### src/rtl/sm2201_camac_cycle_sequencer.sv
// sm2201_camac_cycle_sequencer
//
// Turns 8-bit ISA I/O accesses in a 64-byte window into 16-bit CAMAC dataway
// cycles. Odd/even byte pairs at offsets 2n/2n+1 map to CAMAC subaddress n.
//
// A write to the low byte is only buffered. A write to the high byte runs a
// CAMAC write of {high, low}. A read of the low byte runs a CAMAC read. A read
// of the high byte returns the upper half of the word latched by that read.
// isa_chrdy is held low while a CAMAC cycle is in flight.
//
// Ports
//   isa_clk, isa_reset        clock, synchronous active-high reset
//   isa_aen                   DMA cycle, bus ignored while high
//   isa_ior, isa_iow          I/O strobes, active low
//   isa_addr, isa_data_in     I/O address and write byte
//   isa_data_out, isa_data_oe read byte and its bus enable
//   isa_chrdy                 channel ready, low inserts wait states
//   cb_addr, cb_write         CAMAC subaddress and direction
//   cb_strobe                 CAMAC strobe
//   cb_data_out, cb_data_in   CAMAC write and read words
//   cb_busy, cb_x             dataway busy, command accepted
//   x_status                  cb_x captured at the end of the last strobe
//   cycle_err                 last CAMAC cycle timed out waiting for cb_busy
//
// state  | meaning
// IDLE   | waiting for a strobe falling edge inside the window
// SETUP  | cb_addr/cb_write valid, waiting for cb_busy low (timeout bounded)
// STROBE | cb_strobe high for STROBE_CYCLES cycles
// HOLD   | strobe low, address/data held one more cycle
// DONE   | chrdy high, read byte driven; waits for both strobes released

module sm2201_camac_cycle_sequencer #(
  parameter logic [9:0] BASE_ADDR      = 10'h100,
  parameter int         STROBE_CYCLES  = 4,
  parameter int         TIMEOUT_CYCLES = 32
) (
  input  logic        isa_clk,
  input  logic        isa_reset,
  input  logic        isa_aen,
  input  logic        isa_ior,
  input  logic        isa_iow,
  input  logic [9:0]  isa_addr,
  input  logic [7:0]  isa_data_in,
  output logic [7:0]  isa_data_out,
  output logic        isa_data_oe,
  output logic        isa_chrdy,
  output logic [4:0]  cb_addr,
  output logic        cb_write,
  output logic        cb_strobe,
  output logic [15:0] cb_data_out,
  input  logic [15:0] cb_data_in,
  input  logic        cb_busy,
  input  logic        cb_x,
  output logic        x_status,
  output logic        cycle_err
);

  typedef enum logic [2:0] {IDLE, SETUP, STROBE, HOLD, DONE} state_t;

  state_t      state;
  logic        ior_q, iow_q, ior_qq, iow_qq;
  logic        is_read;
  logic [7:0]  low_buf;
  logic [15:0] read_latch;
  logic [7:0]  cnt;

  logic [9:0]  offset;
  logic        in_range;
  logic        ior_fall, iow_fall;
  logic        start;
  logic        trigger;

  // BASE_ADDR is 64-byte aligned, so the window check reduces to the
  // upper offset bits being zero (wrap-around below BASE lands out of range).
  assign offset   = isa_addr - BASE_ADDR;
  assign in_range = (offset[9:6] == 4'd0);

  // Edges are taken on the registered strobes so a single glitch-free sample
  // of each pin is used throughout.
  assign ior_fall = ior_qq & ~ior_q;
  assign iow_fall = iow_qq & ~iow_q;
  assign start    = (state == IDLE) && !isa_aen && in_range &&
                    ((ior_fall && iow_q) || (iow_fall && ior_q));

  // Low-byte reads and high-byte writes are the accesses that touch CAMAC.
  assign trigger  = ior_fall ? ~offset[0] : offset[0];

  always_ff @(posedge isa_clk) begin
    if (isa_reset) begin
      state        <= IDLE;
      ior_q        <= 1'b1;
      iow_q        <= 1'b1;
      ior_qq       <= 1'b1;
      iow_qq       <= 1'b1;
      is_read      <= 1'b0;
      low_buf      <= 8'h00;
      read_latch   <= 16'h0000;
      cnt          <= 8'd0;
      isa_data_out <= 8'h00;
      isa_data_oe  <= 1'b0;
      isa_chrdy    <= 1'b1;
      cb_addr      <= 5'd0;
      cb_write     <= 1'b0;
      cb_strobe    <= 1'b0;
      cb_data_out  <= 16'h0000;
      x_status     <= 1'b0;
      cycle_err    <= 1'b0;
    end else begin
      ior_q  <= isa_ior;
      iow_q  <= isa_iow;
      ior_qq <= ior_q;
      iow_qq <= iow_q;

      unique case (state)
        IDLE: begin
          if (start) begin
            is_read <= ior_fall;
            if (trigger) begin
              cb_addr   <= offset[5:1];
              cb_write  <= ~ior_fall;
              if (!ior_fall)
                cb_data_out <= {isa_data_in, low_buf};
              isa_chrdy <= 1'b0;
              cnt       <= 8'(TIMEOUT_CYCLES - 1);
              state     <= SETUP;
            end else begin
              if (ior_fall) begin
                isa_data_out <= read_latch[15:8];
                isa_data_oe  <= 1'b1;
              end else begin
                low_buf <= isa_data_in;
              end
              state <= DONE;
            end
          end
        end

        SETUP: begin
          if (!cb_busy) begin
            cb_strobe <= 1'b1;
            cnt       <= 8'(STROBE_CYCLES - 1);
            state     <= STROBE;
          end else if (cnt == 8'd0) begin
            // Abort: the host still gets a defined byte and a released bus.
            cycle_err  <= 1'b1;
            read_latch <= 16'hFFFF;
            isa_chrdy  <= 1'b1;
            if (is_read) begin
              isa_data_out <= 8'hFF;
              isa_data_oe  <= 1'b1;
            end
            state <= DONE;
          end else begin
            cnt <= cnt - 8'd1;
          end
        end

        STROBE: begin
          if (cnt == 8'd0) begin
            cb_strobe <= 1'b0;
            x_status  <= cb_x;
            cycle_err <= 1'b0;
            if (is_read)
              read_latch <= cb_data_in;
            state <= HOLD;
          end else begin
            cnt <= cnt - 8'd1;
          end
        end

        HOLD: begin
          isa_chrdy <= 1'b1;
          // Only low-byte reads reach here, so the low half is the answer.
          if (is_read) begin
            isa_data_out <= read_latch[7:0];
            isa_data_oe  <= 1'b1;
          end
          state <= DONE;
        end

        DONE: begin
          if (ior_q && iow_q) begin
            isa_data_oe <= 1'b0;
            state       <= IDLE;
          end
        end

        default: state <= IDLE;
      endcase
    end
  end

endmodule

### config.mk
export PLATFORM = asap7
export DESIGN_NAME = sm2201_camac_cycle_sequencer
export DESIGN_NICKNAME = d
export VERILOG_FILES = /design/src/rtl/sm2201_camac_cycle_sequencer.sv
export SDC_FILE = /design/constraint.sdc
export NUM_CORES = 1
export LEC_CHECK = 0
export BUFFER_PORTS_ARGS = -buffer_cell BUFx2_ASAP7_75t_R
export CAP_MARGIN = 25
export CORE_MARGIN = 2.5
export CORE_UTILIZATION = 30
export CORNER = TC
export DETAILED_ROUTE_END_ITERATION = 8
export GPL_TIMING_DRIVEN = 0
export SYNTH_ARGS = -nofsm -noshare
export SYNTH_HDL_FRONTEND = slang
export SYNTH_SLANG_ARGS = --single-unit
### constraint.sdc
# times in ps, capacitances in fF
create_clock -name isa_clk -period 350 [get_ports isa_clk]
set_input_delay 35 -clock isa_clk [delete_from_list [all_inputs] [get_ports isa_clk]]
set_output_delay 35 -clock isa_clk [all_outputs]
set_load 2 [all_outputs]
==> flow_summary.json, run 1 <==
{
  "outcome": "finished clean",
  "final_cells": 606,
  "initial_core_util_pct": 31.1,
  "cts_tree": "done",
  "async_reset_ff_share_pct": 0,
  "max_slew_margin_pct": 69.8,
  "maxSlewViolCount": 0,
  "share_of_total_power_in_the_clock_network_pct": 23.0,
  "p_comb_share_pct": 34.6,
  "syn_area_per_cell_sq_um": 0.132,
  "timing.hold.worst.start": "cb_busy",
  "ant_nets": 0,
  "topRoutingLayerUsed": "M5",
  "period_needed_ps": 340,
  "num_antenna_cells": 0,
  "layout.nets": 548,
  "rsz0062_at_grt": "false",
  "grt_pass1_vias": 3633,
  "grt_pass1_wl_microns": 1840,
  "synth.yosys.seq_area_share_pct": 42.4,
  "dr_total_vias": 3795,
  "dominantRegCellSynth": "DFFHQNx1_ASAP7_75t_R",
  "commonest_non_fill_non_tap_cells_in_the_layout": "BUFx2_ASAP7_75t_R (124), DFFHQNx1_ASAP7_75t_R (74), INVx1_ASAP7_75t_R (60), NAND2x1_ASAP7_75t_R (46), OA211x2_ASAP7_75t_R (41)",
  "worst-endpoint-required_ps": 402,
  "timing.setup.critical_path_class": "register to register",
  "synth_cells": 391,
  "mappedNetlistNets": 432,
  "dr_wl_m4_microns": 105,
  "final.setup_skew_ps": 4.63,
  "timing.setup.tns_ps": 0,
  "cts_num_sinks": 75,
  "hold_violations": 0,
  "global_route.usage.total_pct": 4.44,
  "worst_hold_path.endpoint": "state[1]$_SDFFE_PP0P_",
  "crit-reg2reg-launch": "state[1]$_SDFFE_PP0P_",
  "worstHoldPathType": "input port to register",
  "numCtsBuffers": 9,
  "worst-endpoint-arrival_ps": 392,
  "place.gp.congestion": 0.572,
  "cp-start-kind": "register",
  "dp.final_hpwl_microns": 915,
  "drt-initial-drc-count": 106,
  "dp.cells": 559,
  "htree_num_levels": 3,
  "report.final.setup_viol": 0,
  "ff2ff_setup_slack_ps": 10,
  "power.static_leakage_nw": 59.6,
  "worst_ir_drop_on_vdd_mv": 2.71,
  "cellPowerDensity_nw_per_um2": 13000,
  "post_route_cells_drive_above_1_share_pct": 42.0,
  "yosys_register_bits": 75,
  "worst_setup_hold_path_clk_slew_ps": 24,
  "worst_skew_pair.late_latency_ps": 65,
  "yosysWarnings": 1,
  "netSwitchingFraction_pct": 34.8,
  "routed-wl-m3_microns": 532,
  "internal_power_summed_over_all_cells_mw": 0.542,
  "vias_per_cell": 6.26,
  "cts_post_setup_buffers_inserted": 0,
  "mappedNetlistArea_sq_um": 51.6,
  "grt_remaining_overflow": 0,
  "r2r-end": "low_buf[6]$_SDFFE_PP0P_",
  "reg2reg_path_depth": 9,
  "dieWidth_microns": 18.1,
  "power.sequential.fraction_pct": 42.5,
  "grt_max_degree": 14,
  "cp_max_fo": 10,
  "synth.distinct_cells": 33,
  "detail_route.wl_per_cell_microns": 1.98,
  "worstSetupEndpointType": "register",
  "port_buffers": 74,
  "areaGrowthSynthToFinish_pct": 24.0,
  "maxClockFrequency_mhz": 2940,
  "io_pins": 76,
  "wirelength_m2_microns": 482,
  "dieArea_sq_um": 328,
  "worst_pin_slew_ps": 96.5,
  "cap_viol_max_count": 0,
  "drc_errors": 0,
  "rows": 47,
  "power.switching_mw": 0.289,
  "post-route-period-util_pct": 97.0,
  "clk_root_buffer_cell": "BUFx4_ASAP7_75t_R",
  "clock_tree.buffer_depth": 2,
  "layout_commonest_cell": "BUFx2_ASAP7_75t_R",
  "core-area_sq_um": 166,
  "die_y_microns": 18.1,
  "holdPathStages": 3,
  "finalWirelength_microns": 1200,
  "drt_pass1_iterations": 4
}
## worst max-delay path by stage
| stage | startpoint | endpoint | cells after the start |
|---|---|---|---|
| 2_1_floorplan | state[0]$_SDFFE_PP0P_ | low_buf[6]$_SDFFE_PP0P_ | 9 |
| 3_3_place_gp | state[0]$_SDFFE_PP0P_ | low_buf[6]$_SDFFE_PP0P_ | 9 |
| 5_1_grt | state[0]$_SDFFE_PP0P_ | read_latch[13]$_SDFFE_PP0P_ | 9 |
| 6_report | state[1]$_SDFFE_PP0P_ | low_buf[6]$_SDFFE_PP0P_ | 9 |
| 3_5_place_dp | state[1]$_SDFFE_PP0P_ | cb_data_out[4]$_SDFFE_PP0P_ | 8 |
| 4_1_cts | state[0]$_SDFFE_PP0P_ | low_buf[6]$_SDFFE_PP0P_ | 9 |
## cell families after synthesis
logic type | after synthesis | synth area share, %
and+or+nand+nor | 121 | 21.5
DFF | 75 | 42.4
buffers and inverters | 86 | 9.47
AOI/OAI and AO/OA | 109 | 26.7
## per-layer routing
layer / up-vias / global-route usage [%]
M1: 1558 / -
M2: 1992 / 9.34
M7: - / 0
M5: 0 / 2.50
M3: 183 / 8.18
M6: 0 / 0
M4: 62 / 1.79
## repair_timing
item | in CTS | in global routing
endpoints found under the setup margin | 0 | 21
hold buffers | 31 | 0
hold endpoints to repair | 39 | 0
gates resized for setup | 0 | 1
## Yosys cell counts, types with 7 or more instances
cell type | n | area share, %
OA21x2_ASAP7_75t_R | 7 | 1.4
OR3x1_ASAP7_75t_R | 8 | 1.4
AND3x1_ASAP7_75t_R | 16 | 2.7
DFFHQNx1_ASAP7_75t_R | 75 | 42
NAND2x1_ASAP7_75t_R | 46 | 7.8
OA211x2_ASAP7_75t_R | 41 | 9.3
INVx1_ASAP7_75t_R | 60 | 5.1
AOI21x1_ASAP7_75t_R | 10 | 2.3
AO21x1_ASAP7_75t_R | 16 | 2.7
AOI211x1_ASAP7_75t_R | 18 | 6.1
NOR2x1_ASAP7_75t_R | 22 | 3.7
AND2x2_ASAP7_75t_R | 11 | 1.9
BUFx2_ASAP7_75t_R | 18 | 2.5
## power groups by stage
stage / registers [mW] / clock network, mW / logic, mW
3_5_place_dp: 0.364 / 0 / 0.280
2_1_floorplan: 0.359 / 0 / 0.238
4_1_cts: 0.352 / 0.194 / 0.288
3_3_place_gp: 0.363 / 0 / 0.279
6_report: 0.352 / 0.191 / 0.287
5_1_grt: 0.355 / 0.202 / 0.303
## sequential cells by signal, indices dropped and copies added (netlist names), 3 cells and up
name and flops:
cb_data_out 16, read_latch 16, cnt 8, isa_data_out 8, low_buf 8, cb_addr 5
state 3
## area by class of cell
class                   count  area, sq um
repair buffers            105         7.65
multi-input cells         230         24.8
clock buffers              12         1.63
clock inverters             4        0.350
flip-flops and latches     75         21.9
well taps                  94         2.74
fillers                   819          102
plain buffers              26         2.26
inverters                  60         2.62
## critical path, stage by stage, from the launching register on
cell and delay, ps:
DFFHQNx1_ASAP7_75t_R 80, AND2x4_ASAP7_75t_R 36, NAND2x2_ASAP7_75t_R 14, OR5x1_ASAP7_75t_R 44
BUFx3_ASAP7_75t_R 27, OR4x1_ASAP7_75t_R 43, BUFx6f_ASAP7_75t_R 25, BUFx12f_ASAP7_75t_R 21
NAND2x1_ASAP7_75t_R 9, OA211x2_ASAP7_75t_R 27
## per-stage QoR
stage	setup WS [ps]	total power, mW	area [sq um]	hold WS (ps)	utilization [%]
after detailed placement	11.0	0.644	59.7	57.7	36.0
after floorplan	29.7	0.598	51.6	43.4	-
after CTS	9.33	0.834	64.0	3.47	38.6
final	10.4	0.830	64.0	7.02	38.6
after global placement	9.94	0.642	59.7	57.9	36.0
after global routing	0.0373	0.860	64.0	3.26	38.6
No activity file was read; power rests on OpenSTA's default activity.
==> inputs of run 2 (changes only) <==
--- a/config.mk
+++ b/config.mk
@@ -12,6 +12,7 @@
 export CORNER = TC
 export DETAILED_ROUTE_END_ITERATION = 8
 export GPL_TIMING_DRIVEN = 0
+export SETUP_SLACK_MARGIN = 15.0
 export SYNTH_ARGS = -nofsm -noshare
 export SYNTH_HDL_FRONTEND = slang
 export SYNTH_SLANG_ARGS = --single-unit
==> flow_summary.json, run 2 (synthesis results as in run 1) <==
{
  "cp-start-kind": "register",
  "clk_root_buffer_cell": "BUFx4_ASAP7_75t_R",
  "worst-endpoint-required_ps": 402,
  "dp.final_hpwl_microns": 915,
  "detail_route.wl_per_cell_microns": 1.96,
  "num_antenna_cells": 0,
  "vias_per_cell": 6.17,
  "worst_setup_hold_path_clk_slew_ps": 26,
  "initial_core_util_pct": 31.1,
  "worstSetupEndpointType": "register",
  "rows": 47,
  "post_route_cells_drive_above_1_share_pct": 43.4,
  "place.gp.congestion": 0.572,
  "layout.nets": 557,
  "cts_tree": "done",
  "drt_pass1_iterations": 3,
  "dr_total_vias": 3794,
  "areaGrowthSynthToFinish_pct": 25.6,
  "cap_viol_max_count": 0,
  "crit-reg2reg-launch": "state[0]$_SDFFE_PP0P_",
  "max_slew_margin_pct": 70.2,
  "outcome": "finished clean",
  "worst_skew_pair.late_latency_ps": 65,
  "die_y_microns": 18.1,
  "grt_pass1_vias": 3633,
  "top_regs": "cb_data_out x16, read_latch x16",
  "cts_num_sinks": 75,
  "total_power_mw": 0.841,
  "cellPowerDensity_nw_per_um2": 13000,
  "drt-initial-drc-count": 83,
  "place_ws_ps": 11.0,
  "worst-endpoint-arrival_ps": 378,
  "layout_commonest_cell": "BUFx2_ASAP7_75t_R",
  "period_needed_ps": 326,
  "numCtsBuffers": 9,
  "ant_nets": 0,
  "holdPathStages": 3,
  "grt_remaining_overflow": 0,
  "timing.setup.tns_ps": 0,
  "htree_num_levels": 3,
  "reg2reg_path_depth": 9,
  "worst_hold_path.endpoint": "state[1]$_SDFFE_PP0P_",
  "core-area_sq_um": 166,
  "worst_ir_drop_on_vdd_mv": 2.79,
  "grt_max_degree": 14,
  "maxClockFrequency_mhz": 3070,
  "finalWirelength_microns": 1200,
  "timing.hold.worst.start": "cb_busy",
  "report.final.setup_viol": 0,
  "clock_tree.buffer_depth": 2,
  "hold_violations": 0,
  "post-route-period-util_pct": 93.2,
  "port_buffers": 74,
  "ff2ff_setup_slack_ps": 24,
  "global_route.usage.total_pct": 4.44,
  "grt_pass1_wl_microns": 1840,
  "io_pins": 76,
  "dieWidth_microns": 18.1,
  "timing.setup.critical_path_class": "register to register",
  "worst_pin_slew_ps": 95.4,
  "power.static_leakage_nw": 61.3,
  "worst_slack_ps": 23.7,
  "drc_errors": 0,
  "r2r-end": "low_buf[6]$_SDFFE_PP0P_",
  "worstHoldPathType": "input port to register",
  "final.setup_skew_ps": 4.93,
  "commonest_non_fill_non_tap_cells_in_the_layout": "BUFx2_ASAP7_75t_R (124), DFFHQNx1_ASAP7_75t_R (73), INVx1_ASAP7_75t_R (59), NAND2x1_ASAP7_75t_R (46), OA211x2_ASAP7_75t_R (41)",
  "dieArea_sq_um": 328,
  "cp_max_fo": 10,
  "maxSlewViolCount": 0,
  "rsz0062_at_grt": "false"
}
==> run 2: changes by cell type in the layout (fill, tap and decap cells not counted), sizes merged <==
cell,before,now
BUF,143,152
==> run 2: stage by stage <==
stage / cell area (sq um) / hold slack (ps) / instances / util (%)
2_1_floorplan: 51.6 / 43.4 / 391 / -
3_3_place_gp: 59.7 / 57.9 / 559 / 36.0
3_5_place_dp: 59.7 / 57.7 / 559 / 36.0
4_1_cts: 64.0 / 1.11 / 606 / 38.6
5_1_grt: 64.8 / 1.09 / 615 / 39.1
6_report: 64.8 / 5.22 / 615 / 39.1
==> run 2: how the worst max path moves through the flow <==
stage                           from                          end  slack (ps)  cells after the start
6_report       state[0]$_SDFFE_PP0P_      low_buf[6]$_SDFFE_PP0P_          24                      9
5_1_grt        state[0]$_SDFFE_PP0P_      low_buf[6]$_SDFFE_PP0P_          15                      9
4_1_cts        state[0]$_SDFFE_PP0P_      low_buf[6]$_SDFFE_PP0P_          18                      9
3_5_place_dp   state[1]$_SDFFE_PP0P_  cb_data_out[4]$_SDFFE_PP0P_          11                      8
3_3_place_gp   state[0]$_SDFFE_PP0P_      low_buf[6]$_SDFFE_PP0P_          10                      9
2_1_floorplan  state[0]$_SDFFE_PP0P_      low_buf[6]$_SDFFE_PP0P_          30                      9
==> run 2: layout make-up <==
cell class / count / area (sq um)
flip-flops and latches: 75 / 21.9
fillers: 817 / 101
well taps: 94 / 2.74
multi-input cells: 230 / 24.8
clock inverters: 4 / 0.350
inverters: 60 / 2.64
repair buffers: 114 / 8.44
plain buffers: 26 / 2.26
clock buffers: 12 / 1.63
==> run 2: critical path: stages (launching register included) <==
cell	delay [ps]
DFFHQNx2_ASAP7_75t_R	75
AND2x4_ASAP7_75t_R	29
NAND2x2_ASAP7_75t_R	12
OR5x1_ASAP7_75t_R	44
BUFx3_ASAP7_75t_R	26
OR4x1_ASAP7_75t_R	42
BUFx6f_ASAP7_75t_R	25
BUFx12f_ASAP7_75t_R	21
NAND2x1_ASAP7_75t_R	9
OA211x2_ASAP7_75t_R	27
==> run 2: power breakdown <==
part	internal, mW	switching (mW)	total (mW)
Clock	0.0951	0.0952	0.190
Combinational	0.135	0.164	0.299
Sequential	0.321	0.0310	0.352
Total	0.551	0.290	0.841
==> run 2: what timing repair did <==
| action | 4_1_cts | 5_1_grt |
|---|---|---|
| setup endpoints to repair | 22 | 28 |
| pin swaps | 0 | 1 |
| hold endpoints to repair | 39 | 0 |
| hold buffers | 31 | 0 |
| resized for setup | 2 | 1 |
| setup buffers | 0 | 9 |
==> run 2: layer usage <==
| layer | GRT usage, % | vias up | wire length [microns] |
|---|---|---|---|
| M2 | 9.34 | 1971 | 484 |
| M5 | 2.50 | 0 | 81 |
| M7 | 0 | - | 0 |
| M1 | - | 1576 | - |
| M3 | 8.18 | 187 | 531 |
| M4 | 1.79 | 60 | 107 |
| M6 | 0 | 0 | 0 |
==> inputs of run 3 (changes only) <==
--- a/config.mk
+++ b/config.mk
@@ -7,11 +7,13 @@
 export LEC_CHECK = 0
 export BUFFER_PORTS_ARGS = -buffer_cell BUFx2_ASAP7_75t_R
 export CAP_MARGIN = 25
+export CELL_PAD_IN_SITES_DETAIL_PLACEMENT = 0
+export CELL_PAD_IN_SITES_GLOBAL_PLACEMENT = 1
 export CORE_MARGIN = 2.5
 export CORE_UTILIZATION = 30
 export CORNER = TC
 export DETAILED_ROUTE_END_ITERATION = 8
-export GPL_TIMING_DRIVEN = 0
+export PLACE_DENSITY_LB_ADDON = 0.1
 export SETUP_SLACK_MARGIN = 15.0
 export SYNTH_ARGS = -nofsm -noshare
 export SYNTH_HDL_FRONTEND = slang
==> flow_summary.json, run 3 (synthesis results as in run 1) <==
{
  "worst_setup_hold_path_clk_slew_ps": 26,
  "vias_per_cell": 6.09,
  "grt_max_degree": 41,
  "grt_pass1_vias": 3600,
  "cp-start-kind": "register",
  "outcome": "finished clean",
  "period_needed_ps": 324,
  "layout.nets": 535,
  "rows": 47,
  "top_regs": "cb_data_out x16, read_latch x16",
  "timing.hold.worst.start": "cb_busy",
  "ant_nets": 0,
  "maxSlewViolCount": 0,
  "numCtsBuffers": 9,
  "finalWirelength_microns": 1180,
  "rsz0062_at_grt": "false",
  "commonest_non_fill_non_tap_cells_in_the_layout": "BUFx2_ASAP7_75t_R (107), DFFHQNx1_ASAP7_75t_R (75), INVx1_ASAP7_75t_R (60), NAND2x1_ASAP7_75t_R (46), OA211x2_ASAP7_75t_R (41)",
  "dieWidth_microns": 18.1,
  "drt_pass1_iterations": 4,
  "core-area_sq_um": 166,
  "fillerInstances": 867,
  "power.static_leakage_nw": 58.9,
  "cts_post_setup_buffers_inserted": 0,
  "cap_viol_max_count": 0,
  "worst_skew_pair.late_latency_ps": 65,
  "dp.final_hpwl_microns": 875,
  "die_y_microns": 18.1,
  "clock_tree.buffer_depth": 2,
  "htree_num_levels": 3,
  "cts_num_sinks": 75,
  "place.gp.congestion": 0.528,
  "p_comb_share_pct": 32.2,
  "worst-endpoint-arrival_ps": 377,
  "share_of_total_power_in_the_clock_network_pct": 28.2,
  "cellPowerDensity_nw_per_um2": 13900,
  "initial_core_util_pct": 31.1,
  "io_pins": 76,
  "total_power_mw": 0.884,
  "report.final.setup_viol": 0,
  "ctsResizeCount": 0,
  "areaGrowthSynthToFinish_pct": 23.3,
  "dr_total_vias": 3614,
  "post_route_cells_drive_above_1_share_pct": 40.3,
  "maxClockFrequency_mhz": 3090,
  "worstHoldPathType": "input port to register",
  "detail_route.wl_per_cell_microns": 1.98,
  "crit_start": "ior_q$_SDFF_PP1_",
  "final.setup_skew_ps": 4.21,
  "drc_errors": 0,
  "utilization_pct": 38.4,
  "clk_root_buffer_cell": "BUFx4_ASAP7_75t_R",
  "timing.setup.critical_path_class": "register to register",
  "max_slew_margin_pct": 68.9,
  "timing.setup.tns_ps": 0,
  "global_route.usage.total_pct": 4.41,
  "dieArea_sq_um": 328,
  "grt_pass1_wl_microns": 1850,
  "port_buffers": 75,
  "worst-endpoint-required_ps": 403,
  "cp_max_fo": 32,
  "post-route-period-util_pct": 92.5,
  "power.switching_mw": 0.287,
  "worst_pin_slew_ps": 99.5,
  "worst_ir_drop_on_vdd_mv": 3.44,
  "cts_tree": "done",
  "drt-initial-drc-count": 63,
  "internal_power_summed_over_all_cells_mw": 0.597,
  "layout_commonest_cell": "BUFx2_ASAP7_75t_R",
  "hold_violations": 0,
  "power.sequential.fraction_pct": 39.6,
  "num_antenna_cells": 0,
  "worstSetupEndpointType": "register",
  "netSwitchingFraction_pct": 32.5,
  "crit-reg2reg-launch": "ior_q$_SDFF_PP1_",
  "grt_remaining_overflow": 0
}
[run 3: power by group through the flow]
stage | Clock (mW) | Combinational, mW | Sequential (mW)
6_report | 0.249 | 0.285 | 0.350
5_1_grt | 0.261 | 0.304 | 0.353
4_1_cts | 0.254 | 0.288 | 0.351
3_5_place_dp | 0 | 0.281 | 0.363
3_3_place_gp | 0 | 0.282 | 0.362
2_1_floorplan | 0 | 0.238 | 0.359
[run 3: worst paths after layout]
check | to | slack (ps) | depth (start not counted)
max reg2reg | cb_data_out[5]$_SDFFE_PP0P_ | 26 | 6
min | state[1]$_SDFFE_PP0P_ | 3 | 3
min reg2reg | read_latch[4]$_SDFFE_PP0P_ | 58 | 1
max | cb_data_out[5]$_SDFFE_PP0P_ | 26 | 6
[run 3: timing repair]
action                                  4_1_cts  5_1_grt
endpoints found under the setup margin        0        0
hold buffers                                 32        0
hold endpoints to repair                     40        0
[run 3: per-stage QoR]
| stage | setup WS, ps | instance area [sq um] | hold WS (ps) | instances |
|---|---|---|---|---|
| CTS | 32.5 | 63.6 | 2.24 | 593 |
| detailed placement | 33.0 | 58.6 | 57.9 | 545 |
| global route | 20.3 | 63.6 | 1.49 | 593 |
| finish | 26.2 | 63.6 | 3.47 | 593 |
| global placement | 36.5 | 58.6 | 58.1 | 545 |
| floorplan | 29.7 | 51.6 | 43.4 | 391 |
[run 3: layer usage]
metal  up-vias  track usage (%)  routed length [microns]
M3         138             8.10                      511
M6           0                0                        0
M2        1902             9.86                      521
M7           -                0                        0
M4          42             2.43                       99
M1        1532                -                        -
M5           0             1.21                       44
[run 3: final cells by class]
| cell class | instances | area [sq um] | area share [%] |
|---|---|---|---|
| Clock buffer | 15 | 2.61 | 4.10 |
| Clock inverter | 1 | 0.117 | 0.183 |
| Inverter | 60 | 2.62 | 4.13 |
| Multi-Input combinational cell | 230 | 24.8 | 39.0 |
| Sequential cell | 75 | 21.9 | 34.4 |
| Tap cell | 94 | 2.74 | 4.31 |
| Timing Repair Buffer | 118 | 8.82 | 13.9 |
[run 3: critical path, cell delays in order, from the launching register on]
cell,delay (ps)
DFFHQNx1_ASAP7_75t_R,76
AND2x2_ASAP7_75t_R,33
OR5x1_ASAP7_75t_R,70
OR3x2_ASAP7_75t_R,44
BUFx6f_ASAP7_75t_R,28
NAND2x1_ASAP7_75t_R,19
OA211x2_ASAP7_75t_R,28
